File: config.mk
export PLATFORM = asap7
export DESIGN_NAME = rnn_seq_engine_flat
export DESIGN_NICKNAME = d
export VERILOG_FILES = /design/src/rtl/rnn_seq_engine_if.sv /design/src/rtl/rnn_seq_engine.sv /design/src/flat_wrapper.sv
export SDC_FILE = /design/constraint.sdc
export NUM_CORES = 2
export LEC_CHECK = 0
export ABC_AREA = 0
export BUFFER_PORTS_ARGS = -buffer_cell BUFx2_ASAP7_75t_R
export CORE_MARGIN = 1.5
export CORE_UTILIZATION = 65
export CORNER = WC
export CTS_CLUSTER_SIZE = 28
export DETAILED_ROUTE_END_ITERATION = 12
export GPL_TIMING_DRIVEN = 0
export PLACE_DENSITY = 0.84
export SLEW_MARGIN = 10
export SYNTH_ARGS = -nofsm -noshare
export SYNTH_HDL_FRONTEND = slang
export SYNTH_SLANG_ARGS = --single-unit
export TNS_END_PERCENT = 5
File: constraint.sdc
# times in ps, capacitances in fF
create_clock -name clk -period 6260 [get_ports clk]
set_clock_uncertainty 10 [all_clocks]
set_input_delay 313 -clock clk [delete_from_list [all_inputs] [get_ports clk]]
set_output_delay 313 -clock clk [all_outputs]
set_load 1 [all_outputs]
File: src/rtl/rnn_seq_engine_if.sv
// Memory-mapped register bus of rnn_seq_engine: strobes, address, write data,
// registered read data and the two status lines.
interface rnn_seq_engine_if;
   logic        read;
   logic        write;
   logic [31:0] addr;
   logic [31:0] data_in;
   logic [31:0] data_out;
   logic        busy;
   logic        done;

   modport master (output read, write, addr, data_in, input data_out, busy, done);
   modport slave  (input read, write, addr, data_in, output data_out, busy, done);
endinterface

File: src/rtl/rnn_seq_engine.sv
// One Elman RNN time step per start command, h' = act(Wx^T x + Wh^T h + b),
// then a dense readout y = d.h' + db, all on a single time-shared signed MAC.
module rnn_seq_engine #(
   parameter int IN_LEN    = 4,
   parameter int HID_LEN   = 8,
   parameter int DATA_W    = 16,
   parameter int FRAC_BITS = 8,
   parameter int ACC_W     = 40
) (
   input  logic            clk,
   input  logic            rst_n,
   rnn_seq_engine_if.slave bus
);
   localparam int XI_W = (IN_LEN  > 1) ? $clog2(IN_LEN)  : 1;
   localparam int HI_W = (HID_LEN > 1) ? $clog2(HID_LEN) : 1;
   localparam logic [XI_W-1:0] X_LAST = XI_W'(IN_LEN - 1);
   localparam logic [HI_W-1:0] H_LAST = HI_W'(HID_LEN - 1);

   typedef logic signed [DATA_W-1:0]   elem_t;
   typedef logic signed [ACC_W-1:0]    acc_t;
   typedef logic signed [2*DATA_W-1:0] prod_t;

   typedef enum logic [2:0] {
      S_IDLE, S_MAC_X, S_MAC_H, S_WB, S_COMMIT, S_DENSE, S_DENSE_WB
   } state_e;

   localparam acc_t  SAT_MAX = acc_t'({1'b0, {(DATA_W-1){1'b1}}});
   localparam acc_t  SAT_MIN = ~SAT_MAX;
   localparam elem_t ONE     = elem_t'(1 << FRAC_BITS);
   localparam elem_t NEG_ONE = -ONE;

   function automatic acc_t bias_acc(elem_t v);
      return acc_t'(v) <<< FRAC_BITS;
   endfunction

   function automatic elem_t shift_sat(acc_t a);
      acc_t s;
      s = a >>> FRAC_BITS;
      if (s > SAT_MAX)      return elem_t'(SAT_MAX);
      else if (s < SAT_MIN) return elem_t'(SAT_MIN);
      else                  return elem_t'(s);
   endfunction

   // Mode 3 deliberately falls through to identity, same as mode 0.
   function automatic elem_t activate(elem_t v, logic [1:0] mode);
      case (mode)
         2'd1:    return v[DATA_W-1] ? '0 : v;
         2'd2: begin
            if (v > ONE)          return ONE;
            else if (v < NEG_ONE) return NEG_ONE;
            else                  return v;
         end
         default: return v;
      endcase
   endfunction

   state_e          state_q;
   logic            busy_q, done_q;
   logic [31:0]     data_out_q;
   logic [1:0]      act_mode_q;
   logic [15:0]     step_count_q;
   logic [7:0]      rd_idx_q;
   logic [XI_W-1:0] i_q;
   logic [HI_W-1:0] j_q, k_q;
   acc_t            acc_q;
   elem_t           y_q, db_q;
   elem_t           x_q      [IN_LEN];
   elem_t           wx_q     [IN_LEN][HID_LEN];
   elem_t           wh_q     [HID_LEN][HID_LEN];
   elem_t           b_q      [HID_LEN];
   elem_t           d_q      [HID_LEN];
   elem_t           h_q      [HID_LEN];
   elem_t           h_next_q [HID_LEN];

   elem_t       op_a_d, op_b_d;
   prod_t       prod_d;
   acc_t        acc_sum_d;
   logic [31:0] rd_data_d;

   logic [7:0] wr_row, wr_col;
   elem_t      wr_val;
   logic       row_in_x, row_in_h, col_in_x, col_in_h, rd_in_h;

   assign wr_row   = bus.data_in[31:24];
   assign wr_col   = bus.data_in[23:16];
   assign wr_val   = elem_t'(bus.data_in[15:0]);
   assign row_in_x = 32'(wr_row) < IN_LEN;
   assign row_in_h = 32'(wr_row) < HID_LEN;
   assign col_in_x = 32'(wr_col) < IN_LEN;
   assign col_in_h = 32'(wr_col) < HID_LEN;
   assign rd_in_h  = 32'(rd_idx_q) < HID_LEN;

   // MAC_H multiplies the committed h, never h_next, so every column sees old state.
   always_comb begin
      // NOTE: every output of this block gets a default first, so no path can infer a latch.
      op_a_d = '0;
      op_b_d = '0;
      case (state_q)
         S_MAC_X: begin op_a_d = x_q[i_q]; op_b_d = wx_q[i_q][j_q]; end
         S_MAC_H: begin op_a_d = h_q[k_q]; op_b_d = wh_q[k_q][j_q]; end
         S_DENSE: begin op_a_d = h_q[k_q]; op_b_d = d_q[k_q];       end
         default: ;
      endcase
      prod_d    = prod_t'(op_a_d) * prod_t'(op_b_d);
      acc_sum_d = acc_q + acc_t'(prod_d);
   end

   always_comb begin
      rd_data_d = '0;
      case (bus.addr)
         32'd0:  rd_data_d = {30'b0, done_q, busy_q};
         32'd8:  if (rd_in_h) rd_data_d = 32'(h_q[rd_idx_q[HI_W-1:0]]);
         32'd9:  rd_data_d = {16'b0, step_count_q};
         32'd10: rd_data_d = 32'(y_q);
         default: ;
      endcase
   end

   assign bus.data_out = data_out_q;
   assign bus.busy     = busy_q;
   assign bus.done     = done_q;

   always_ff @(posedge clk or negedge rst_n) begin
      if (!rst_n) begin
         state_q      <= S_IDLE;
         busy_q       <= 1'b0;
         done_q       <= 1'b0;
         data_out_q   <= '0;
         act_mode_q   <= '0;
         step_count_q <= '0;
         rd_idx_q     <= '0;
         i_q          <= '0;
         j_q          <= '0;
         k_q          <= '0;
         acc_q        <= '0;
         y_q          <= '0;
         db_q         <= '0;
         // NOTE: the register files are reset too, because a reset must also wipe the loaded weights.
         for (int r = 0; r < IN_LEN; r++) begin
            x_q[r] <= '0;
            for (int c = 0; c < HID_LEN; c++) wx_q[r][c] <= '0;
         end
         for (int r = 0; r < HID_LEN; r++) begin
            b_q[r]      <= '0;
            d_q[r]      <= '0;
            h_q[r]      <= '0;
            h_next_q[r] <= '0;
            for (int c = 0; c < HID_LEN; c++) wh_q[r][c] <= '0;
         end
      end else begin
         // NOTE: non-blocking updates make a same-cycle read return the pre-write value.
         if (bus.read) data_out_q <= rd_data_d;

         if (bus.write) begin
            case (bus.addr)
               32'd0: if (!busy_q) begin
                  if (bus.data_in[0]) begin
                     state_q <= S_MAC_X;
                     busy_q  <= 1'b1;
                     done_q  <= 1'b0;
                     i_q     <= '0;
                     j_q     <= '0;
                     k_q     <= '0;
                     acc_q   <= bias_acc(b_q[0]);
                     if (bus.data_in[1])
                        for (int r = 0; r < HID_LEN; r++) h_q[r] <= '0;
                  end else if (bus.data_in[2]) begin
                     for (int r = 0; r < HID_LEN; r++) h_q[r] <= '0;
                  end
               end
               32'd1: if (!busy_q && col_in_x) x_q[wr_col[XI_W-1:0]] <= wr_val;
               32'd2: if (!busy_q && row_in_x && col_in_h)
                         wx_q[wr_row[XI_W-1:0]][wr_col[HI_W-1:0]] <= wr_val;
               32'd3: if (!busy_q && row_in_h && col_in_h)
                         wh_q[wr_row[HI_W-1:0]][wr_col[HI_W-1:0]] <= wr_val;
               32'd4: if (!busy_q && col_in_h) b_q[wr_col[HI_W-1:0]] <= wr_val;
               32'd5: if (!busy_q && col_in_h) d_q[wr_col[HI_W-1:0]] <= wr_val;
               32'd6: if (!busy_q) db_q <= wr_val;
               32'd7: if (!busy_q) act_mode_q <= bus.data_in[1:0];
               32'd8: rd_idx_q <= wr_col;
               default: ;
            endcase
         end

         case (state_q)
            S_MAC_X: begin
               acc_q <= acc_sum_d;
               if (i_q == X_LAST) begin
                  i_q     <= '0;
                  k_q     <= '0;
                  state_q <= S_MAC_H;
               end else begin
                  i_q <= i_q + XI_W'(1);
               end
            end
            S_MAC_H: begin
               acc_q <= acc_sum_d;
               if (k_q == H_LAST) begin
                  k_q     <= '0;
                  state_q <= S_WB;
               end else begin
                  k_q <= k_q + HI_W'(1);
               end
            end
            S_WB: begin
               h_next_q[j_q] <= activate(shift_sat(acc_q), act_mode_q);
               if (j_q == H_LAST) begin
                  state_q <= S_COMMIT;
               end else begin
                  j_q     <= j_q + HI_W'(1);
                  acc_q   <= bias_acc(b_q[j_q + HI_W'(1)]);
                  state_q <= S_MAC_X;
               end
            end
            S_COMMIT: begin
               for (int r = 0; r < HID_LEN; r++) h_q[r] <= h_next_q[r];
               acc_q   <= bias_acc(db_q);
               k_q     <= '0;
               state_q <= S_DENSE;
            end
            S_DENSE: begin
               acc_q <= acc_sum_d;
               if (k_q == H_LAST) begin
                  k_q     <= '0;
                  state_q <= S_DENSE_WB;
               end else begin
                  k_q <= k_q + HI_W'(1);
               end
            end
            S_DENSE_WB: begin
               y_q          <= shift_sat(acc_q);
               step_count_q <= step_count_q + 16'd1;
               done_q       <= 1'b1;
               busy_q       <= 1'b0;
               state_q      <= S_IDLE;
            end
            default: ;
         endcase
      end
   end
endmodule

File: src/flat_wrapper.sv
// flat-port wrapper written by rule: the top's interface ports become plain ports
module rnn_seq_engine_flat 
#(
   parameter int IN_LEN    = 4,
   parameter int HID_LEN   = 8,
   parameter int DATA_W    = 16,
   parameter int FRAC_BITS = 8,
   parameter int ACC_W     = 40
)
  (clk, rst_n, bus_read, bus_write, bus_addr, bus_data_in, bus_data_out, bus_busy, bus_done);
  rnn_seq_engine_if bus_i ();
  input  logic clk;
  input  logic rst_n;
  input wire logic [$bits(bus_i.read)-1:0] bus_read;
  input wire logic [$bits(bus_i.write)-1:0] bus_write;
  input wire logic [$bits(bus_i.addr)-1:0] bus_addr;
  input wire logic [$bits(bus_i.data_in)-1:0] bus_data_in;
  output wire logic [$bits(bus_i.data_out)-1:0] bus_data_out;
  output wire logic [$bits(bus_i.busy)-1:0] bus_busy;
  output wire logic [$bits(bus_i.done)-1:0] bus_done;
  assign bus_i.read = bus_read;
  assign bus_i.write = bus_write;
  assign bus_i.addr = bus_addr;
  assign bus_i.data_in = bus_data_in;
  assign bus_data_out = bus_i.data_out;
  assign bus_busy = bus_i.busy;
  assign bus_done = bus_i.done;
  rnn_seq_engine #(.IN_LEN(IN_LEN), .HID_LEN(HID_LEN), .DATA_W(DATA_W), .FRAC_BITS(FRAC_BITS), .ACC_W(ACC_W)) u_core (.clk(clk), .rst_n(rst_n), .bus(bus_i));
endmodule
==> results_dict.tcl <==
set metrics [dict create \
    status "completed" \
    m4_usage_pct 20.2 \
    timing.final.crit_share_pct 45.3 \
    drive_above_1_share_pct 21.8 \
    worstPathMaxFanout 10 \
    ys_seq_area_share_pct 45.4 \
    tritoncts "done" \
    r2r-end "u_core.acc_q[38]" \
    reg2reg_depth 43 \
    io_pins 102 \
    initial_utilization_pct 65.2 \
    post-route-min-period_ps 2837 \
    drt-initial-drc-count 6298 \
    htree_levels 3 \
    ant_nets 0 \
    async_flop_share_pct 100 \
    m3_usage_pct 43.0 \
    relSlewSlack_pct 9.87 \
    grt_use_total_pct 24.2 \
    core_area_um2 2860 \
    reg2reg_slack_ps 3423 \
    cp.required_ps 6392 \
    route.detailed.drc 0 \
    ys_types 50 \
    area_delta_synth_final_pct 11.2 \
    overflow 0 \
    synth_area_um2 1870 \
    wirelength_um 67500 \
    cts_buffers 125 \
    grt_pass1_vias 123209 \
    ys_warn_count 1 \
    cts_setup_buffers 0 \
    antenna_cells 0 \
    avgViaCountPerCell 9.11 \
    ys_ff_latch 2240 \
    top_usage_layer "M2" \
    clk_pin_slew_ps 24 \
    register_area_um2 849 \
    grt_first_pass_wirelength_um 90400 \
    ys.flop_type "DFFASRHQNx1" \
    final-setup-viol-count 0 \
    die_w_um 56.6 \
    row_count 198 \
    hold_class "reg -> reg" \
    cp-end-kind "flop" \
    fillers 14399 \
    r2r_start "u_core.k_q[0]" \
    whs_path_depth 1 \
    critical_path_class "reg -> reg" \
    synthCells 13442 \
    io_buffers 81 \
    gp_congestion 0.804 \
    drv_cap 0 \
    cts_hold_buf 0 \
    path_delay_family "buffers and inverters" \
    place_hpwl_um 51500 \
    use_m2_pct 48.8 \
    rsz0062_at_grt "no" \
    vias 151601 \
    critPathBufInv 21 \
    dieArea_um2 3210 \
    root_buffer "BUFx16f" \
    fmax_ghz 0.352 \
    nets 16301 \
    slew_viol_final 0 \
    multiInputGateArea_um2 868 \
    clk-insertion-delay-late_ps 194 \
    hold_end "u_core.h_q[16]" \
    grt_max_degree 69 \
    crit_path_top_delay_cell "FAx1" \
    synth.avg_cell_area_um2 0.139 \
    final_hold_viol_count 0 \
    wire_per_inst_um 4.06 \
    cts_resized 0 \
    tightestPinTransition_ps 288 \
    final-instance-count-excl-fill 16633 \
    max_stage_delay_ps 158 \
    clockBufferDepth 4 \
    worstSetupStartpointType "flop" \
    hold_start "u_core.h_next_q[16]" \
    dp.cells 16403 \
    first_pass_iters 8 \
    die_y_um 56.6 \
    cts_sinks 2240 \
    worstPathArrival_ps 2969 \
]
## synthesized netlist by cell type, drive strengths merged, types with 4 or more instances
cell       number  area (µm²)
FA            299        61.0
OA31           16        3.50
AO32           35        4.08
OA22           10        1.46
XNOR2         106        17.1
NAND2        1031        90.2
OA21          213        21.7
OR2           134        11.7
AOI22          36        5.25
OR4            36        3.69
AO221          36        5.25
AO33           64        9.33
AND2          362        31.7
XOR2           75        12.0
OAI22         155        22.6
OA222          22        3.85
AND5            4       0.467
AND4           13        1.33
NOR2         2118         185
AO211           7        1.63
NOR3            5       0.802
AOI21          35        4.08
AND3          118        10.3
OAI21          99        11.5
AOI211         26        4.55
AO21         2188         191
AO22            8        1.05
INV          1342        58.8
BUF          1216        92.5
OR3           445        38.9
MAJ            51        6.69
OR5            14        1.63
OA211         870         101
DFFASRHQN    2240         849
## sequential cells by signal (all words and copies together) (netlist names)
| signal | count |
|---|---|
| u_core.acc_q | 40 |
| u_core.bus.busy | 1 |
| u_core.d_q | 128 |
| u_core.x_q | 64 |
| u_core.act_mode_q | 2 |
| u_core.wh_q | 1024 |
| u_core.k_q | 3 |
| u_core.state_q | 3 |
| u_core.rd_idx_q | 8 |
| u_core.i_q | 2 |
| u_core.h_q | 128 |
| u_core.bus.data_out | 17 |
| u_core.wx_q | 512 |
| u_core.b_q | 128 |
| u_core.db_q | 16 |
| u_core.bus.done | 1 |
| u_core.h_next_q | 128 |
| u_core.j_q | 3 |
| u_core.y_q | 16 |
| u_core.step_count_q | 16 |
## layout make-up
class                   instances  area share (%)
multi-input cells            8643            41.8
plain buffers                1216            4.45
tie cells                    2240            4.72
flip-flops and latches       2240            40.9
clock buffers                 193            3.16
well taps                     596           0.837
clock inverters                37           0.194
repair buffers                126            1.15
inverters                    1342            2.83
## layer usage
layer / up-vias / wire length [µm]
M7: - / 17
M6: 16 / 720
M5: 750 / 4780
M4: 3246 / 18600
M3: 21743 / 28700
M2: 79696 / 14700
M1: 46150 / -
## logic make-up after synthesis
family	share of synthesized area [%]
simple gates	20.2
compound gates	21.1
buf+inv	8.10
flops	45.4
fa+ha+maj	3.62
xor+xnor	1.56
other cells	0.00234
## how the worst max path moves through the flow
stage                       start          endpoint  slack, ps  cells past startpoint
finish              u_core.k_q[0]  u_core.acc_q[38]       3423                     43
detailed placement  u_core.k_q[0]  u_core.acc_q[38]       3544                     43
CTS                 u_core.k_q[0]  u_core.acc_q[38]       3523                     43
floorplan           u_core.k_q[0]  u_core.acc_q[39]       4108                     37
global placement            rst_n  u_core.wh_q[599]      -1810                      1
global route        u_core.k_q[0]  u_core.acc_q[38]       3421                     43
## worst register-to-register path, delay by kind of cell (launching register included)
kind,cells,stage delay [ps]
compound gates,6,308
fa+ha+maj,8,573
simple gates,7,278
xor+xnor,1,91
buf+inv,21,1438
flops,1,99
## layout by cell type, fill, tap and decap left out, types with 13 or more instances in the layout
cell type and n:
BUFx3 69, BUFx10 28, OA31x2 16, NOR2x1 2118
AOI22x1 36, OR2x2 134, OAI22x1 155, OA222x2 22
AND3x1 118, AO21x1 2188, BUFx24 156, OA211x2 870
AO221x1 36, NAND2x1 1031, OR5x1 14, AND2x2 362
AOI211x1 26, TIEHIx1 2240, INVx3 16, XNOR2x2 97
DFFASRHQNx1 2240, OR3x1 445, MAJx2 51, XOR2x2 74
OAI21x1 99, FAx1 299, INVx4 13, BUFx2 1214
AND4x1 13, AOI21x1 35, AO33x2 64, AO32x1 35
OA21x2 213, OR4x1 35, BUFx8 26, INVx1 1338
## through the flow
stage          hold WS, ps  worst slack (ps)  area (µm²)  setup TNS, ps  utilization (%)
2_1_floorplan         69.4              4108        1970              0                -
3_3_place_gp          73.5             -1810        1990       -2830000             69.5
3_5_place_dp          73.5              3544        2010              0             70.1
4_1_cts               65.9              3523        2080              0             72.5
5_1_grt               69.8              3421        2080              0             72.5
6_report              66.2              3423        2080              0             72.5
Power is not shown: default switching activity piles up to over one toggle a cycle in this logic, so the estimate is an artifact.
